[src/rtl/des_key_schedule.sv]
`default_nettype none
// ============================================================================
// des_key_schedule : iterative DES subkey generator; PC1 on key accept, then
//   PC2 subkeys K1..K16 (encrypt) or K16..K1 (decrypt), one per handshake.
// Option macro     : DES_KS_PARITY_CHECK_EN (odd-parity key reject pulse).
// Revision         : 1.0  initial release
// ============================================================================
module des_key_schedule #(
  parameter int OUT_REG = 1,
  parameter int IDX_W   = 4
) (
  input  logic             i_clk,
  input  logic             i_rst_n,
  input  logic [0:63]      i_key,
  input  logic             i_key_decrypt,
  input  logic             i_key_valid,
  output logic             o_key_ready,
  output logic [0:47]      o_subkey,
  output logic [IDX_W-1:0] o_subkey_idx,
  output logic             o_subkey_last,
  output logic             o_subkey_valid,
  input  logic             i_subkey_ready,
  output logic             o_parity_err
);

  localparam int c_pc1 [56] = '{
    57, 49, 41, 33, 25, 17,  9,  1, 58, 50, 42, 34, 26, 18,
    10,  2, 59, 51, 43, 35, 27, 19, 11,  3, 60, 52, 44, 36,
    63, 55, 47, 39, 31, 23, 15,  7, 62, 54, 46, 38, 30, 22,
    14,  6, 61, 53, 45, 37, 29, 21, 13,  5, 28, 20, 12,  4
  };

  localparam int c_pc2 [48] = '{
    14, 17, 11, 24,  1,  5,  3, 28, 15,  6, 21, 10,
    23, 19, 12,  4, 26,  8, 16,  7, 27, 20, 13,  2,
    41, 52, 31, 37, 47, 55, 30, 40, 51, 45, 33, 48,
    44, 49, 39, 56, 34, 53, 46, 42, 50, 36, 29, 32
  };

  typedef enum logic [1:0] {
    S_IDLE  = 2'd0,
    S_RUN   = 2'd1,
    S_DRAIN = 2'd2
  } state_t;

  state_t           r_state;
  logic [0:55]      r_cd;
  logic [4:0]       r_round;
  logic             r_decrypt;
  logic             r_key_ready;
  logic             r_parity_err;

  logic [0:55]      w_pc1;
  logic [0:47]      w_pc2;
  logic [0:55]      w_cd_next;
  logic [0:55]      w_cd_load;
  logic [4:0]       w_shift_sel;
  logic             w_two;
  logic [4:0]       w_idx5;
  logic [IDX_W-1:0] w_idx;
  logic             w_gen_valid;
  logic             w_slot_free;
  logic             w_out_fire;
  logic             w_adv;
  logic             w_parity_bad;

  function automatic logic [0:27] rotl28(input logic [0:27] v, input logic two);
    rotl28 = two ? {v[2:27], v[0:1]} : {v[1:27], v[0]};
  endfunction

  function automatic logic [0:27] rotr28(input logic [0:27] v, input logic two);
    rotr28 = two ? {v[26:27], v[0:25]} : {v[27], v[0:26]};
  endfunction

  // Rounds 1, 2, 9 and 16 shift by one; every other round shifts by two.
  function automatic logic shift_is_two(input logic [4:0] n);
    shift_is_two = !((n == 5'd1) || (n == 5'd2) || (n == 5'd9) || (n == 5'd16));
  endfunction

  for (genvar gi = 0; gi < 56; gi++) begin : g_pc1
    assign w_pc1[gi] = i_key[c_pc1[gi]-1];
  end

  for (genvar gi = 0; gi < 48; gi++) begin : g_pc2
    assign w_pc2[gi] = r_cd[c_pc2[gi]-1];
  end

  assign w_shift_sel = r_decrypt ? (5'd17 - r_round) : (r_round + 5'd1);
  assign w_two       = shift_is_two(w_shift_sel);
  assign w_cd_next   = r_decrypt ? {rotr28(r_cd[0:27], w_two), rotr28(r_cd[28:55], w_two)}
                                 : {rotl28(r_cd[0:27], w_two), rotl28(r_cd[28:55], w_two)};
  // Decrypt starts from C0D0, which equals C16D16 after the full 28-bit rotation.
  assign w_cd_load   = i_key_decrypt ? w_pc1
                                     : {rotl28(w_pc1[0:27], 1'b0), rotl28(w_pc1[28:55], 1'b0)};

  assign w_idx5      = r_decrypt ? (5'd17 - r_round) : r_round;
  assign w_idx       = IDX_W'(w_idx5);
  assign w_gen_valid = (r_state == S_RUN);
  assign w_adv       = w_gen_valid && w_slot_free;
  assign o_key_ready = r_key_ready;
  assign o_parity_err = r_parity_err;

`ifdef DES_KS_PARITY_CHECK_EN
  logic [7:0] w_byte_odd;
  for (genvar gb = 0; gb < 8; gb++) begin : g_par
    assign w_byte_odd[gb] = ^i_key[gb*8 +: 8];
  end
  assign w_parity_bad = ~&w_byte_odd;
`else
  logic w_unused_par;
  assign w_unused_par = ^{i_key[7], i_key[15], i_key[23], i_key[31],
                          i_key[39], i_key[47], i_key[55], i_key[63]};
  assign w_parity_bad = 1'b0;
`endif

  always_ff @(posedge i_clk) begin
    if (!i_rst_n) begin
      r_state      <= S_IDLE;
      r_cd         <= '0;
      r_round      <= '0;
      r_decrypt    <= 1'b0;
      r_key_ready  <= 1'b0;
      r_parity_err <= 1'b0;
    end else begin
      r_parity_err <= 1'b0;
      case (r_state)
        S_IDLE: begin
          if (i_key_valid && r_key_ready) begin
            if (w_parity_bad) begin
              r_parity_err <= 1'b1;
            end else begin
              r_decrypt   <= i_key_decrypt;
              r_round     <= 5'd1;
              r_cd        <= w_cd_load;
              r_state     <= S_RUN;
              r_key_ready <= 1'b0;
            end
          end else begin
            r_key_ready <= 1'b1;
          end
        end
        S_RUN: begin
          if (w_adv) begin
            if (r_round == 5'd16) begin
              if (OUT_REG != 0) begin
                r_state <= S_DRAIN;
              end else begin
                r_state     <= S_IDLE;
                r_key_ready <= 1'b1;
              end
            end else begin
              r_round <= r_round + 5'd1;
              r_cd    <= w_cd_next;
            end
          end
        end
        S_DRAIN: begin
          if (w_out_fire) begin
            r_state     <= S_IDLE;
            r_key_ready <= 1'b1;
          end
        end
        default: begin
          r_state     <= S_IDLE;
          r_key_ready <= 1'b0;
        end
      endcase
    end
  end

  if (OUT_REG != 0) begin : g_out_reg
    logic             r_out_valid;
    logic [0:47]      r_out_subkey;
    logic [IDX_W-1:0] r_out_idx;
    logic             r_out_last;

    // Single-entry skid: refill in the same cycle the held entry is taken.
    always_ff @(posedge i_clk) begin
      if (!i_rst_n) begin
        r_out_valid  <= 1'b0;
        r_out_subkey <= '0;
        r_out_idx    <= '0;
        r_out_last   <= 1'b0;
      end else if (w_adv) begin
        r_out_valid  <= 1'b1;
        r_out_subkey <= w_pc2;
        r_out_idx    <= w_idx;
        r_out_last   <= (r_round == 5'd16);
      end else if (i_subkey_ready) begin
        r_out_valid  <= 1'b0;
      end
    end

    assign w_slot_free    = !r_out_valid || i_subkey_ready;
    assign w_out_fire     = r_out_valid && i_subkey_ready;
    assign o_subkey_valid = r_out_valid;
    assign o_subkey       = r_out_subkey;
    assign o_subkey_idx   = r_out_idx;
    assign o_subkey_last  = r_out_last;
  end else begin : g_out_comb
    assign w_slot_free    = i_subkey_ready;
    assign w_out_fire     = 1'b0;
    assign o_subkey_valid = w_gen_valid;
    assign o_subkey       = w_pc2;
    assign o_subkey_idx   = w_idx;
    assign o_subkey_last  = w_gen_valid && (r_round == 5'd16);
  end

endmodule
`default_nettype wire

[config.mk]
export PLATFORM = asap7
export DESIGN_NAME = des_key_schedule
export DESIGN_NICKNAME = d
export VERILOG_FILES = /design/src/rtl/des_key_schedule.sv
export SDC_FILE = /design/constraint.sdc
export NUM_CORES = 1
export LEC_CHECK = 0
export ABC_AREA = 0
export BUFFER_PORTS_ARGS = -buffer_cell BUFx4_ASAP7_75t_R
export CAP_MARGIN = 20
export CORE_ASPECT_RATIO = 1.4
export CORE_MARGIN = 2.5
export CORE_UTILIZATION = 45
export CORNER = BC
export CTS_CLUSTER_DIAMETER = 25
export DETAILED_ROUTE_END_ITERATION = 7
export PLACE_DENSITY = 0.66
export SETUP_SLACK_MARGIN = 40.0
export SLEW_MARGIN = 40
export SYNTH_ARGS = -nofsm -noshare
export SYNTH_HDL_FRONTEND = slang
export SYNTH_SLANG_ARGS = --single-unit
[constraint.sdc]
# times in ps, capacitances in fF
create_clock -name i_clk -period 680 [get_ports i_clk]
set_clock_uncertainty 10 [all_clocks]
set_input_delay 102 -clock i_clk [delete_from_list [all_inputs] [get_ports i_clk]]
set_output_delay 102 -clock i_clk [all_outputs]
set_load 5 [all_outputs]
# Yosys cells after proc, flatten, opt, wreduce, memory -nomap -nowiden
# Index checks and enable logic that the tools add are counted.
[totals] regBits=119 inputBits=69 out_inout_bits=56 word_cells=65
[op_classes] n_addsub=2 n_eq_ne=12 mux=26 bitwise_logic=1 n_reduce_logical=15
[ops] cell="56-bit 2-to-1 mux" count=5
[ops] cell="28-bit 2-to-1 mux" count=4
[ops] cell="56-bit case mux with 2 select lines" count=1
[ops] cell="5-bit 2-to-1 mux" count=4
[ops] cell="5-bit == test (second input constant)" count=2
[ops] cell="5-bit case mux with 2 select lines" count=1
[ops] cell="2-bit 2-to-1 mux" count=4
[ops] cell="4-bit AND reduction" count=2
[ops] cell="2-bit != test (second input constant)" count=3
[ops] cell="2-bit case mux with 3 select lines" count=1
[ops] cell="5-bit by 1-bit adder with 5-bit output (second input constant)" count=1
[ops] cell="5-bit by 1-bit == test with 1-bit output (second input constant)" count=1
[ops] cell="5-bit by 2-bit == test with 1-bit output (second input constant)" count=1
[ops] cell="5-bit by 4-bit == test with 1-bit output (second input constant)" count=1
[ops] cell="5-bit subtractor (first input constant)" count=1
[ops] cell="1-bit logical OR" count=4
[ops] cell="1-bit 2-to-1 mux" count=4
[ops] cell="4-bit 2-to-1 mux" count=1
[ops] cell="2-bit by 1-bit != test with 1-bit output (second input constant)" count=2
[ops] cell="2-bit AND reduction" count=2
[ops] cell="2-bit nonzero test" count=2
[ops] cell="1-bit logical AND" count=3
[ops] cell="1-bit case mux with 3 select lines" count=1
[ops] cell="2-bit by 1-bit == test with 1-bit output (second input constant)" count=1
[ops] cell="other kinds (4)" count=4

# Longest topological paths before layout
# Gate-level depths: netlist of run 1.
[depth] depth_word=11 mapped_depth=9

# Least setup slack after synthesis of run 1
# Ideal clock, no wire load.
[synth_path] kind="in2reg" from="input port i_subkey_ready" to="register r_cd[14] (netlist bit)" t_arrival_ps=257.8 required_ps=656.0 slack_ps=398.2 stages=8 n_path_buf=3 path_cell_list="NOR2x1 > OR2x2 > BUFx2 > BUFx2 > BUFx2 > AOI221x1 > AND2x2 > AOI221x1"
[synth_between] elab_chain_len=4
[synth_lines] element="from (decl)" line="22" source="input logic i_subkey_ready,"
[synth_lines] element="1-bit logical OR" line="194" source="assign w_slot_free = !r_out_valid || i_subkey_ready;"
[synth_lines] element="1-bit logical AND" line="99" source="assign w_adv = w_gen_valid && w_slot_free;"
[synth_lines] element="2-bit by 1-bit != test with 1-bit output (no line)"
[synth_lines] element="4-bit AND reduction (no line)"
[synth_lines] element="to (signal assigned)" line="134" source="r_cd <= w_cd_load;"
[synth_lines] element="to (signal assigned)" line="153" source="r_cd <= w_cd_next;"
[synth_lines] element="to (decl)" line="47" source="logic [0:55] r_cd;"
# No other way between the ends.
# A chain may end at the register's enable or synchronous reset.

# Worst setup path in the final report of run 1
[layout_path] from="register r_round[1]" to="register r_cd[30] (netlist bit)"
[layout_between] elab_chain_len=11 elab_cells_between_ends=19 cone_classes="add/sub: 2; eq/ne: 6; mux: 7; reduce/logical: 4"
[layout_lines] element="from (decl)" line="48" source="logic [4:0] r_round;"
[layout_lines] element="from (signal assigned)" line="152" source="r_round <= r_round + 5'd1;"
[layout_lines] element="5-bit by 1-bit adder with 5-bit output or 5-bit subtractor (tied branches)"
[layout_lines] element="5-bit 2-to-1 mux" line="88" source="assign w_shift_sel = r_decrypt ? (5'd17 - r_round) : (r_round + 5'd1);"
[layout_lines] element="5-bit by 1-bit == test with 1-bit output or 5-bit by 2-bit == test with 1-bit output (tied branches)" line="77" source="shift_is_two = !((n == 5'd1) || (n == 5'd2) || (n == 5'd9) || (n == 5'd16));"
[layout_lines] element="1-bit logical OR (3 in a row)" line="77"
[layout_lines] element="28-bit 2-to-1 mux, on equally long branches" line="68, 72"
[layout_lines] element="56-bit 2-to-1 mux" line="90" source="assign w_cd_next = r_decrypt ? {rotr28(r_cd[0:27], w_two), rotr28(r_cd[28:55], w_two)}"
[layout_lines] element="56-bit 2-to-1 mux" line="144" source="if (r_round == 5'd16) begin"
[layout_lines] element="56-bit 2-to-1 mux" line="143" source="if (w_adv) begin"
[layout_lines] element="56-bit case mux with 2 select lines" line="126" source="case (r_state)"
# Parallel ways exist; a longest one is shown, timed or not. The select of a mux whose other input is x is not followed.

==> results of run 1 <==
-- critical path, delay by kind of cell, from the launching register on --
family | cells | cell delay, ps
flip-flops | 1 | 62
AND/OR/NAND/NOR | 3 | 164
AO/OA/AOI/OAI | 2 | 64
buffers and inverters | 2 | 74
-- flip-flops by register name, summed over array words and instances, names as in the netlist --
signal	cells
r_round	5
o_key_ready	1
o_subkey_valid	1
r_decrypt	1
r_state	2
r_cd	56
o_subkey_last	1
o_subkey_idx	4
o_subkey	48
-- metrics by stage --
step	hold slack [ps]	utilization (%)	setup slack [ps]	cell area, µm²
2_1_floorplan	38.3	-	398	142
3_3_place_gp	40.0	47.9	180	149
3_5_place_dp	40.6	48.5	242	151
4_1_cts	41.4	50.4	241	157
5_1_grt	42.5	50.9	251	158
6_report	41.6	50.9	267	158
-- worst paths after layout --
check               startpoint           end  slack, ps  cells after the start
setup / recovery    r_round[1]      r_cd[30]        267                      7
setup reg to reg    r_round[1]      r_cd[30]        267                      7
hold / removal    o_subkey[27]  o_subkey[27]         42                      2
hold reg to reg   o_subkey[27]  o_subkey[27]         42                      2
-- layout by cell type, fill, tap and decap left out, types with 24 or more instances in the layout --
cell and count:
AND2x2 159, AO21x1 108, AO221x1 99, AOI221x1 98, BUFx4 116, DFFHQNx1 119
INVx1 72, NAND2x1 63, OA211x2 62, OA21x2 24, OA31x2 49
-- kinds of logic after synthesis --
| logic type | count (synthesis) | share of synthesized area (%) |
|---|---|---|
| simple gates | 276 | 17.3 |
| buf+inv | 215 | 9.81 |
| compound gates | 465 | 48.3 |
| flops | 119 | 24.5 |
| xor+xnor | 1 | 0.113 |
| other cells | 1 | 0.0308 |
-- layout make-up --
| cell class | count | area [µm²] |
|---|---|---|
| well taps | 154 | 4.49 |
| multi-input cells | 742 | 93.5 |
| clock inverters | 10 | 1.12 |
| flip-flops and latches | 119 | 34.7 |
| tie cells | 1 | 0.0437 |
| repair buffers | 138 | 16.0 |
| fillers | 1668 | 153 |
| clock buffers | 22 | 4.94 |
| inverters | 75 | 3.32 |
-- routing by layer --
metal,GRT usage (%),part of all wire [%]
M7,0,0
M6,0,0
M5,2.49,3.9
M4,2.89,9.1
M3,17.3,51
M2,16.8,36
-- power groups by stage --
| stage | logic, mW | clock network (mW) | registers [mW] |
|---|---|---|---|
| after floorplan | 0.310 | 0 | 0.345 |
| after global placement | 0.358 | 0 | 0.353 |
| after detailed placement | 0.367 | 0 | 0.353 |
| after CTS | 0.368 | 0.352 | 0.345 |
| after global routing | 0.385 | 0.362 | 0.347 |
| final | 0.372 | 0.350 | 0.345 |
==> impl_results.md, run 1 <==
- RSZ-0062 raised after global routing: no
- Leakage: about 93 nW
- # hold bufs at CTS: 0
- Clock Power Share: ~33%
- Max-slew headroom: a little under half
- Worst-margin pin slew: about 170 ps
- Logic pwr share: a little over a third
- Syn Area/Cell: roughly 0.13 µm²
- Max stage delay cell, worst path: NOR3x2
- Syn. warnings: 1
- Final net count: 1163
- P&R area growth vs syn: 11.4%
- Fmax: roughly 2.4 GHz
- Crit. End Element: flop
- WL/cell: roughly 2.9 µm
- Switch share: 32.7%
- Core box area: between 300 and 400 µm²
- Max stage delay on crit path: approximately 71 ps
- Mapped cell area: 142 µm²
- Largest net degree at the start of global routing: about 120
- Design Power: around 1.1 mW
- Clock Path Buffers: 2
- Hold crit path type: reg -> reg
- Post-CTS sizing: 0
- Count leader, synth: AND2x2
- Final hold vios: 0
- Commonest cells in the netlist: AND2x2 (159), BUFx2 (124), DFFHQNx1 (119)
- Number of global-route vias before repair: 9537
- Worst EP arrival: ~460 ps
- Placed Instances: around 1200
- Pwr Density: slightly below 7000 nW/µm²
- Outcome: finished clean
- Routed Wire Length: roughly 3700 µm
- Final ANT Viol Nets: 0
- Yosys cell types: 29
- H-tree depth: 4
- Die Ht: 26.0 µm
- Post-DP HPWL: between 2000 and 2500 µm
- Port Buffer Count: about 120
- Worst skew pair latency: between 60 and 70 ps
- M4 wire length: about 340 µm
- Drt first pass iters: 5
- Die ar.: 520 µm²
- # setup viols final: 0
- Row count: 77
- Root buffer cell: BUFx4
- Remaining global-route overflow: 0
- Clock sinks: approximately 120
- Top post-synthesis cells by area: DFFHQNx1 (24%), AOI221x1 (14%), AO221x1 (10%)
- Die W: 20.0 µm
- Final worst-path cycle share: roughly three fifths
- Critical setup path kind: reg -> reg
- M3 wire len: roughly 1900 µm
- GR Util All Layers: between 8 and 9%
- Post-CTS Setup Repair Bufs: 0
- Max-cap violations: 0
- First-pass GRT wire length: roughly 5500 µm
- DRT M2 WL: between 1000 and 1500 µm
- Ys async rst share: 0%
- Worst Path Required: roughly 730 ps
- Cell taking the most area after synthesis: DFFHQNx1
- Ys flop type: DFFHQNx1
- Fin cells: between 1000 and 1500
- Max VDD drop: ~2400 µV
- Top-Level Pins: between 100 and 150
- #FFs+latches synth: 119
- Layout cell share with drive strength beyond 1: 44.5%
- Sequential Power Share: between 30% and 40%
- Starting Density: between 40% and 50%
- Crit path launch type: flop
- Crit path top cell by count: OA221x2
- Synthesized Nets: ~1100
- Routed vias/inst: ~8.6
- Int Power: 0.718 mW
- Slew Viols, Final: 0
- Top-area cell type share of the netlist area: between 20% and 30%
- Clk slew on worst S/H paths: 12 ps
- Final min period: between 400 and 500 ps
- # diodes: 0
- # DRC: 0
- Fin Setup TNS: 0 ps
- GP Congestion: approximately 0.56
- Post-Synthesis Cells: around 1100
- Via count: 10900
- Sequential fraction of the synthesis area: 24.5%
- Maximum net fanout on the critical path: 37
- CTS tree: built
- Starting DRC count in detailed routing: between 400 and 500
- CTS Buf Count: 17
- Net Sw Power: about 0.35 mW
- Cells along the critical path: OR4x1 -> NOR2x2 -> NOR3x2 -> BUFx16f -> BUFx3 -> OA221x2 -> OA221x2
Note: power is estimated with default switching activity, not from simulation.
==> inputs of run 2 (changes only) <==
PLACE_DENSITY = 0.68   (was 0.66)
clock period = 350 ps   (was 680 ps; I/O delays follow)
==> run 2 against run 1 <==
Compared with the run above:
- critical path depth down 1
- total power up 90%
- wire length down 1.1%
- die area unchanged
- clock power up 86%
- cell count up 0.32%
- final area down 1.2%
- flip-flop and latch count unchanged
- critical path type unchanged
==> impl_results.md, run 2 (same netlist as run 1, synthesis figures left out) <==
- Placed Instances: 1234 (+0.73%)
- Final worst-path cycle share: 84.2% (+23 points)
- Worst R2R Path Depth: 6 (-1)
- Remaining global-route overflow: 0 (unchanged)
- Post-route core utilization: 50.2% (-0.61 points)
- Area post-placement: 151 µm² (-0.11%)
- CTS Buf Count: 17 (unchanged)
- Row count: 77 (unchanged)
- First-pass GRT wire length: 5450 µm (-0.31%)
- Crit path top cell by count: OA211x2
- Root buffer cell: BUFx4
- Final net count: 1168 (+0.43%)
- Largest register by flop count: r_cd
- Drt first pass iters: 5 (unchanged)
- Reg-to-Reg Start: r_round[3]
- CTS tree: built
- Clk slew on worst S/H paths: 13 ps (about the same)
- Most frequent cells in the layout: AND2x2 (159), BUFx4 (116), DFFHQNx1 (116)
- WL/cell: 2.89 µm (-1.4%)
- Final hold vios: 0 (unchanged)
- Final Cell Area: 156 µm² (-1.2%)
- Post-CTS Setup Repair Bufs: 0 (unchanged)
- Top-Level Pins: 125 (unchanged)
- Die ar.: 520 µm² (unchanged)
- Worst-margin pin slew: 158 ps (-9.70 ps)
- Leakage: 90.0 nW (-3.6%)
- Reg-to-reg setup timing slack: 55 ps (-212 ps)
- Largest net degree at the start of global routing: 115 (unchanged)
- # setup viols final: 0 (unchanged)
- H-tree depth: 4 (unchanged)
- Fill count: 1595 (-4.4%)
- Die Ht: 26.0 µm (unchanged)
- Outcome: finished clean
- Max-slew headroom: 50.5% (+3.0 points)
- WHS Path Cells: 4 (+2)
- Fin Setup TNS: 0 ps (unchanged)
- Endpoint, Worst Hold: o_key_ready
- RSZ-0062 raised after global routing: no
- Worst Path Required: 390 ps (-340 ps)
- Post-DP HPWL: 2440 µm (-0.76%)
- GP Congestion: 0.575 (+3.4%)
- Number of global-route vias before repair: 9712 (+1.8%)
- Final min period: 295 ps (-118 ps)
- Die W: 20.0 µm (unchanged)
- P&R area growth vs syn: 10.1%
- Core box area: 311 µm² (unchanged)
- Max reg flops: 56 (unchanged)
- Delay-heaviest family, CP: compound AO/OA/AOI/OAI gates
- Dpl ws: 56.5 ps (-186 ps)
- Fmax: 3.39 GHz (+40%)
- Layout cell share with drive strength beyond 1: 44.9% (+0.38 points)
- Crit. End Element: flop
- # DRC: 0 (unchanged)
- Worst EP arrival: 334 ps (-128 ps)
- Commonest non-fill, non-tap cell in the layout: AND2x2
- Fin cells: 1265 (+0.32%)
- Routed Wire Length: 3650 µm (-1.1%)
- Maximum net fanout on the critical path: 112 (+200%)
- Crit path launch type: flop
- Max-cap violations: 0 (unchanged)
- Worst R2R End: r_cd[45]
- Max stage delay cell, worst path: DFFHQNx1
- Worst skew pair latency: 66 ps (about the same)
- Worst hold slack: 10.5 ps (-31.1 ps)
- Clock sinks: 119 (unchanged)
- # hold bufs at CTS: 0 (unchanged)
- Slew Viols, Final: 0 (unchanged)
- Pwr Density: 13000 nW/µm² (+92%)
- Clock Path Buffers: 2 (unchanged)
- Max VDD drop: 4080 µV (+67%)
- Post-CTS sizing: 0 (unchanged)
- Port Buffer Count: 115 (unchanged)
- Buf+Inv Stages, Crit Path: 1 (-1)
- Starting Density: 45.6% (unchanged)
- Hold Crit Start: i_subkey_ready
- Starting DRC count in detailed routing: 534 (+18%)
- Final ANT Viol Nets: 0 (unchanged)
- # diodes: 0 (unchanged)
- Cells along the critical path: OA211x2 -> OA211x2 -> NOR3x2 -> BUFx6f -> AO221x1 -> AOI221x1
- Max stage delay on crit path: 60 ps (-11 ps)
- GR Util All Layers: 8.14% (-0.036 points)
- Design Power: 2.03 mW (+90%)
- Worst setup margin: 55.1 ps (-212 ps)
- Via count: 11000 (+0.72%)
- Routed vias/inst: 8.66 (+0.40%)
- Hold crit path type: in -> reg
- Critical setup path kind: reg -> reg
run 2: how the worst max path moves through the flow:
stage               startpoint  endpoint  slack [ps]  cells after the start
floorplan           r_round[1]  r_cd[12]         108                      8
global placement    r_round[0]  r_cd[40]          59                      6
detailed placement  r_round[0]  r_cd[40]          56                      6
CTS                 r_round[1]  r_cd[31]          53                      6
global route        r_round[3]  r_cd[16]          42                      6
finish              r_round[3]  r_cd[45]          55                      6
run 2: cell type report:
class | count | area (µm²) | area share [%]
Tap cell | 154 | 4.49 | 2.87
Multi-Input combinational cell | 742 | 93.5 | 59.8
Inverter | 75 | 3.31 | 2.12
Tie cell | 1 | 0.0437 | 0.0280
Clock inverter | 7 | 0.642 | 0.411
Timing Repair Buffer | 143 | 14.6 | 9.34
Sequential cell | 119 | 34.7 | 22.2
Clock buffer | 24 | 4.93 | 3.15
run 2: power by group:
part	internal (mW)	total, mW	switching [mW]
Sequential	0.607	0.675	0.0679
Clock	0.409	0.652	0.243
Combinational	0.350	0.703	0.352
Total	1.37	2.03	0.664
run 2: routing by layer:
metal	track usage (%)	wire length [µm]
M7	0	0
M4	2.93	353
M3	17.4	1890
M2	16.7	1270
M6	0	0
M5	2.35	128
run 2: worst register-to-register path: cells and delay by family, from the launching register on:
kind,cells,stage delay [ps]
AOI/OAI and AO/OA,4,162
DFF,1,60
buffers and inverters,1,30
and+or+nand+nor,1,17
==> inputs of run 3 (changes only) <==
PLACE_DENSITY = 0.66   (was 0.68)
clock period = 307 ps   (was 350 ps; I/O delays follow)
==> run 3 against run 2 <==
Compared with the run above:
- wire length up 1.5%
- die area unchanged
- global-route usage up 0.12 points
- via count up 0.92%
- worst setup slack worse by 9.2 ps
- first-iteration DRC count down 13%
- largest cell class unchanged
- clock power up 1%
- sequential share of layout area down 0.14 points
==> impl_results.md, run 3 (same netlist as run 1, synthesis figures left out) <==
- Fmax: 3.83 GHz (+13%)
- # DRC: 0 (unchanged)
- Critical setup path kind: reg -> reg
- Hold crit path type: in -> reg
- CTS Buf Count: 17 (unchanged)
- WL/cell: 2.89 µm (+0.19%)
- Commonest non-fill, non-tap cell in the layout: AND2x2
- Starting Density: 45.6% (unchanged)
- Worst setup margin: 45.9 ps (-9.24 ps)
- Via count: 11100 (+0.92%)
- Maximum net fanout on the critical path: 43 (-62%)
- Storage element area: 34.7 µm² (about the same)
- Max stage delay on crit path: 51 ps (-9 ps)
- Leakage: 91.2 nW (+1.4%)
- Fill count: 1654 (+3.7%)
- GP Congestion: 0.560 (-2.6%)
- H-tree depth: 4 (unchanged)
- Final Cell Area: 157 µm² (+0.61%)
- Crit path launch type: flop
- Worst skew pair latency: 63 ps (-2 ps)
- Top-Level Pins: 125 (unchanged)
- Clk slew on worst S/H paths: 12 ps (about the same)
- GR Util All Layers: 8.26% (+0.12 points)
- Drt first pass iters: 5 (unchanged)
- Die W: 20.0 µm (unchanged)
- RSZ-0062 raised after global routing: yes
- Largest register by flop count: r_cd
- Placed Instances: 1243 (+0.73%)
- Max reg flops: 56 (unchanged)
- Final ANT Viol Nets: 0 (unchanged)
- Most frequent cells in the layout: AND2x2 (159), DFFHQNx1 (117), BUFx4 (116)
- Root buffer cell: BUFx4
- Routed vias/inst: 8.62 (-0.42%)
- Hold Crit Start: i_subkey_ready
- Routed Wire Length: 3710 µm (+1.5%)
- P&R area growth vs syn: 10.8%
- Area post-placement: 152 µm² (+0.64%)
- Cells along the critical path: BUFx3 -> OR4x1 -> NOR2x2 -> BUFx6f -> OA31x2 -> AO221x1 -> AOI221x1
- Outcome: finished clean
- First-pass GRT wire length: 5560 µm (+2.0%)
- Buf+Inv Stages, Crit Path: 2 (+1)
- Final hold vios: 0 (unchanged)
- Clock sinks: 119 (unchanged)
- Worst EP arrival: 307 ps (-27 ps)
- Crit. Startpoint: r_round[2]
- Worst Path Required: 353 ps (-36 ps)
- CTS tree: built
- Die ar.: 520 µm² (unchanged)
- # diodes: 0 (unchanged)
- Layout cell share with drive strength beyond 1: 45.7% (+0.74 points)
- Delay-heaviest family, CP: compound AO/OA/AOI/OAI gates
- Design Power: 2.24 mW (+10%)
- Crit. End Element: flop
- Final min period: 261 ps (-33.8 ps)
- # setup viols final: 0 (unchanged)
- Max stage delay cell, worst path: DFFHQNx2
- Clock Path Buffers: 2 (unchanged)
- Post-DP HPWL: 2530 µm (+4.0%)
- Port Buffer Count: 115 (unchanged)
- Max-cap violations: 0 (unchanged)
- Dpl ws: 22.5 ps (-33.9 ps)
- Fin cells: 1282 (+1.3%)
- Starting DRC count in detailed routing: 465 (-13%)
- Fin Setup TNS: 0 ps (unchanged)
- Pwr Density: 14300 nW/µm² (+9.7%)
- Worst-margin pin slew: 142 ps (-16.1 ps)
- Largest net degree at the start of global routing: 115 (unchanged)
- Die Ht: 26.0 µm (unchanged)
- Final worst-path cycle share: 85.1% (+0.80 points)
- Slew Viols, Final: 0 (unchanged)
- Row count: 77 (unchanged)
- Multi-input gate area: 93.6 µm² (+0.12%)
- Final net count: 1184 (+1.4%)
- Core box area: 311 µm² (unchanged)
- Max-slew headroom: 55.5% (+5.0 points)
- Remaining global-route overflow: 0 (unchanged)
- Reg-to-Reg Start: r_round[2]
- Max VDD drop: 4860 µV (+19%)
- Number of global-route vias before repair: 9765 (+0.55%)
## run 3: cell types whose count changed in the layout (fill, tap and decap cells not counted), sizes merged
cell / delta
OA211: +1
BUF: +17
INV: -1
## run 3: power by group
part	internal (mW)	leakage [nW]	switching, mW
clock	0.398	4.38	0.263
combinational	0.406	67.3	0.407
sequential	0.692	19.5	0.0748
## run 3: worst register-to-register path, stage by stage (launching register included)
cell and delay (ps):
DFFHQNx2 51, BUFx3 23, OR4x1 36, NOR2x2 17
BUFx6f 33, OA31x2 47, AO221x1 23, AOI221x1 14
## run 3: path summary, 6_finish.rpt
kind / end / slack, ps / depth (start not counted)
worst max register to register: r_cd[40] / 46 / 7
worst max-delay path: r_cd[40] / 46 / 7
worst min-delay path: o_key_ready / 5 / 4
worst min register to register: o_key_ready / 41 / 2
## run 3: per-layer routing
layer | global-route usage (%) | wire (µm) | vias to the layer above
M1 | - | - | 4155
M2 | 16.6 | 1250 | 6117
M3 | 18.0 | 1940 | 693
M4 | 2.99 | 383 | 89
M5 | 2.30 | 133 | 2
M6 | 0 | 0 | 0
M7 | 0 | 0 | -
## run 3: layout make-up
class | count | share of cell area, %
tie | 1 | 0.0278
clock inverter | 6 | 0.297
clock buffer | 26 | 2.82
tap | 154 | 2.86
inverter | 75 | 2.11
multi-input combinational | 743 | 59.5
timing repair buffer | 158 | 10.2
sequential | 119 | 22.1
## run 3: stage by stage
stage	hold slack, ps	utilization [%]
CTS	3.27	50.4
floorplan	38.3	-
detailed placement	40.2	48.7
finish	5.46	50.5
global placement	39.7	48.7
global route	3.70	50.5
## run 3: what timing repair did
action                                  4_1_cts  5_1_grt
hold buffers                                  0        0
endpoints found under the setup margin       48       19
cloned                                        1        0
setup buffers                                 0        6
gates resized for setup                       1        2
pin swaps                                     1        1
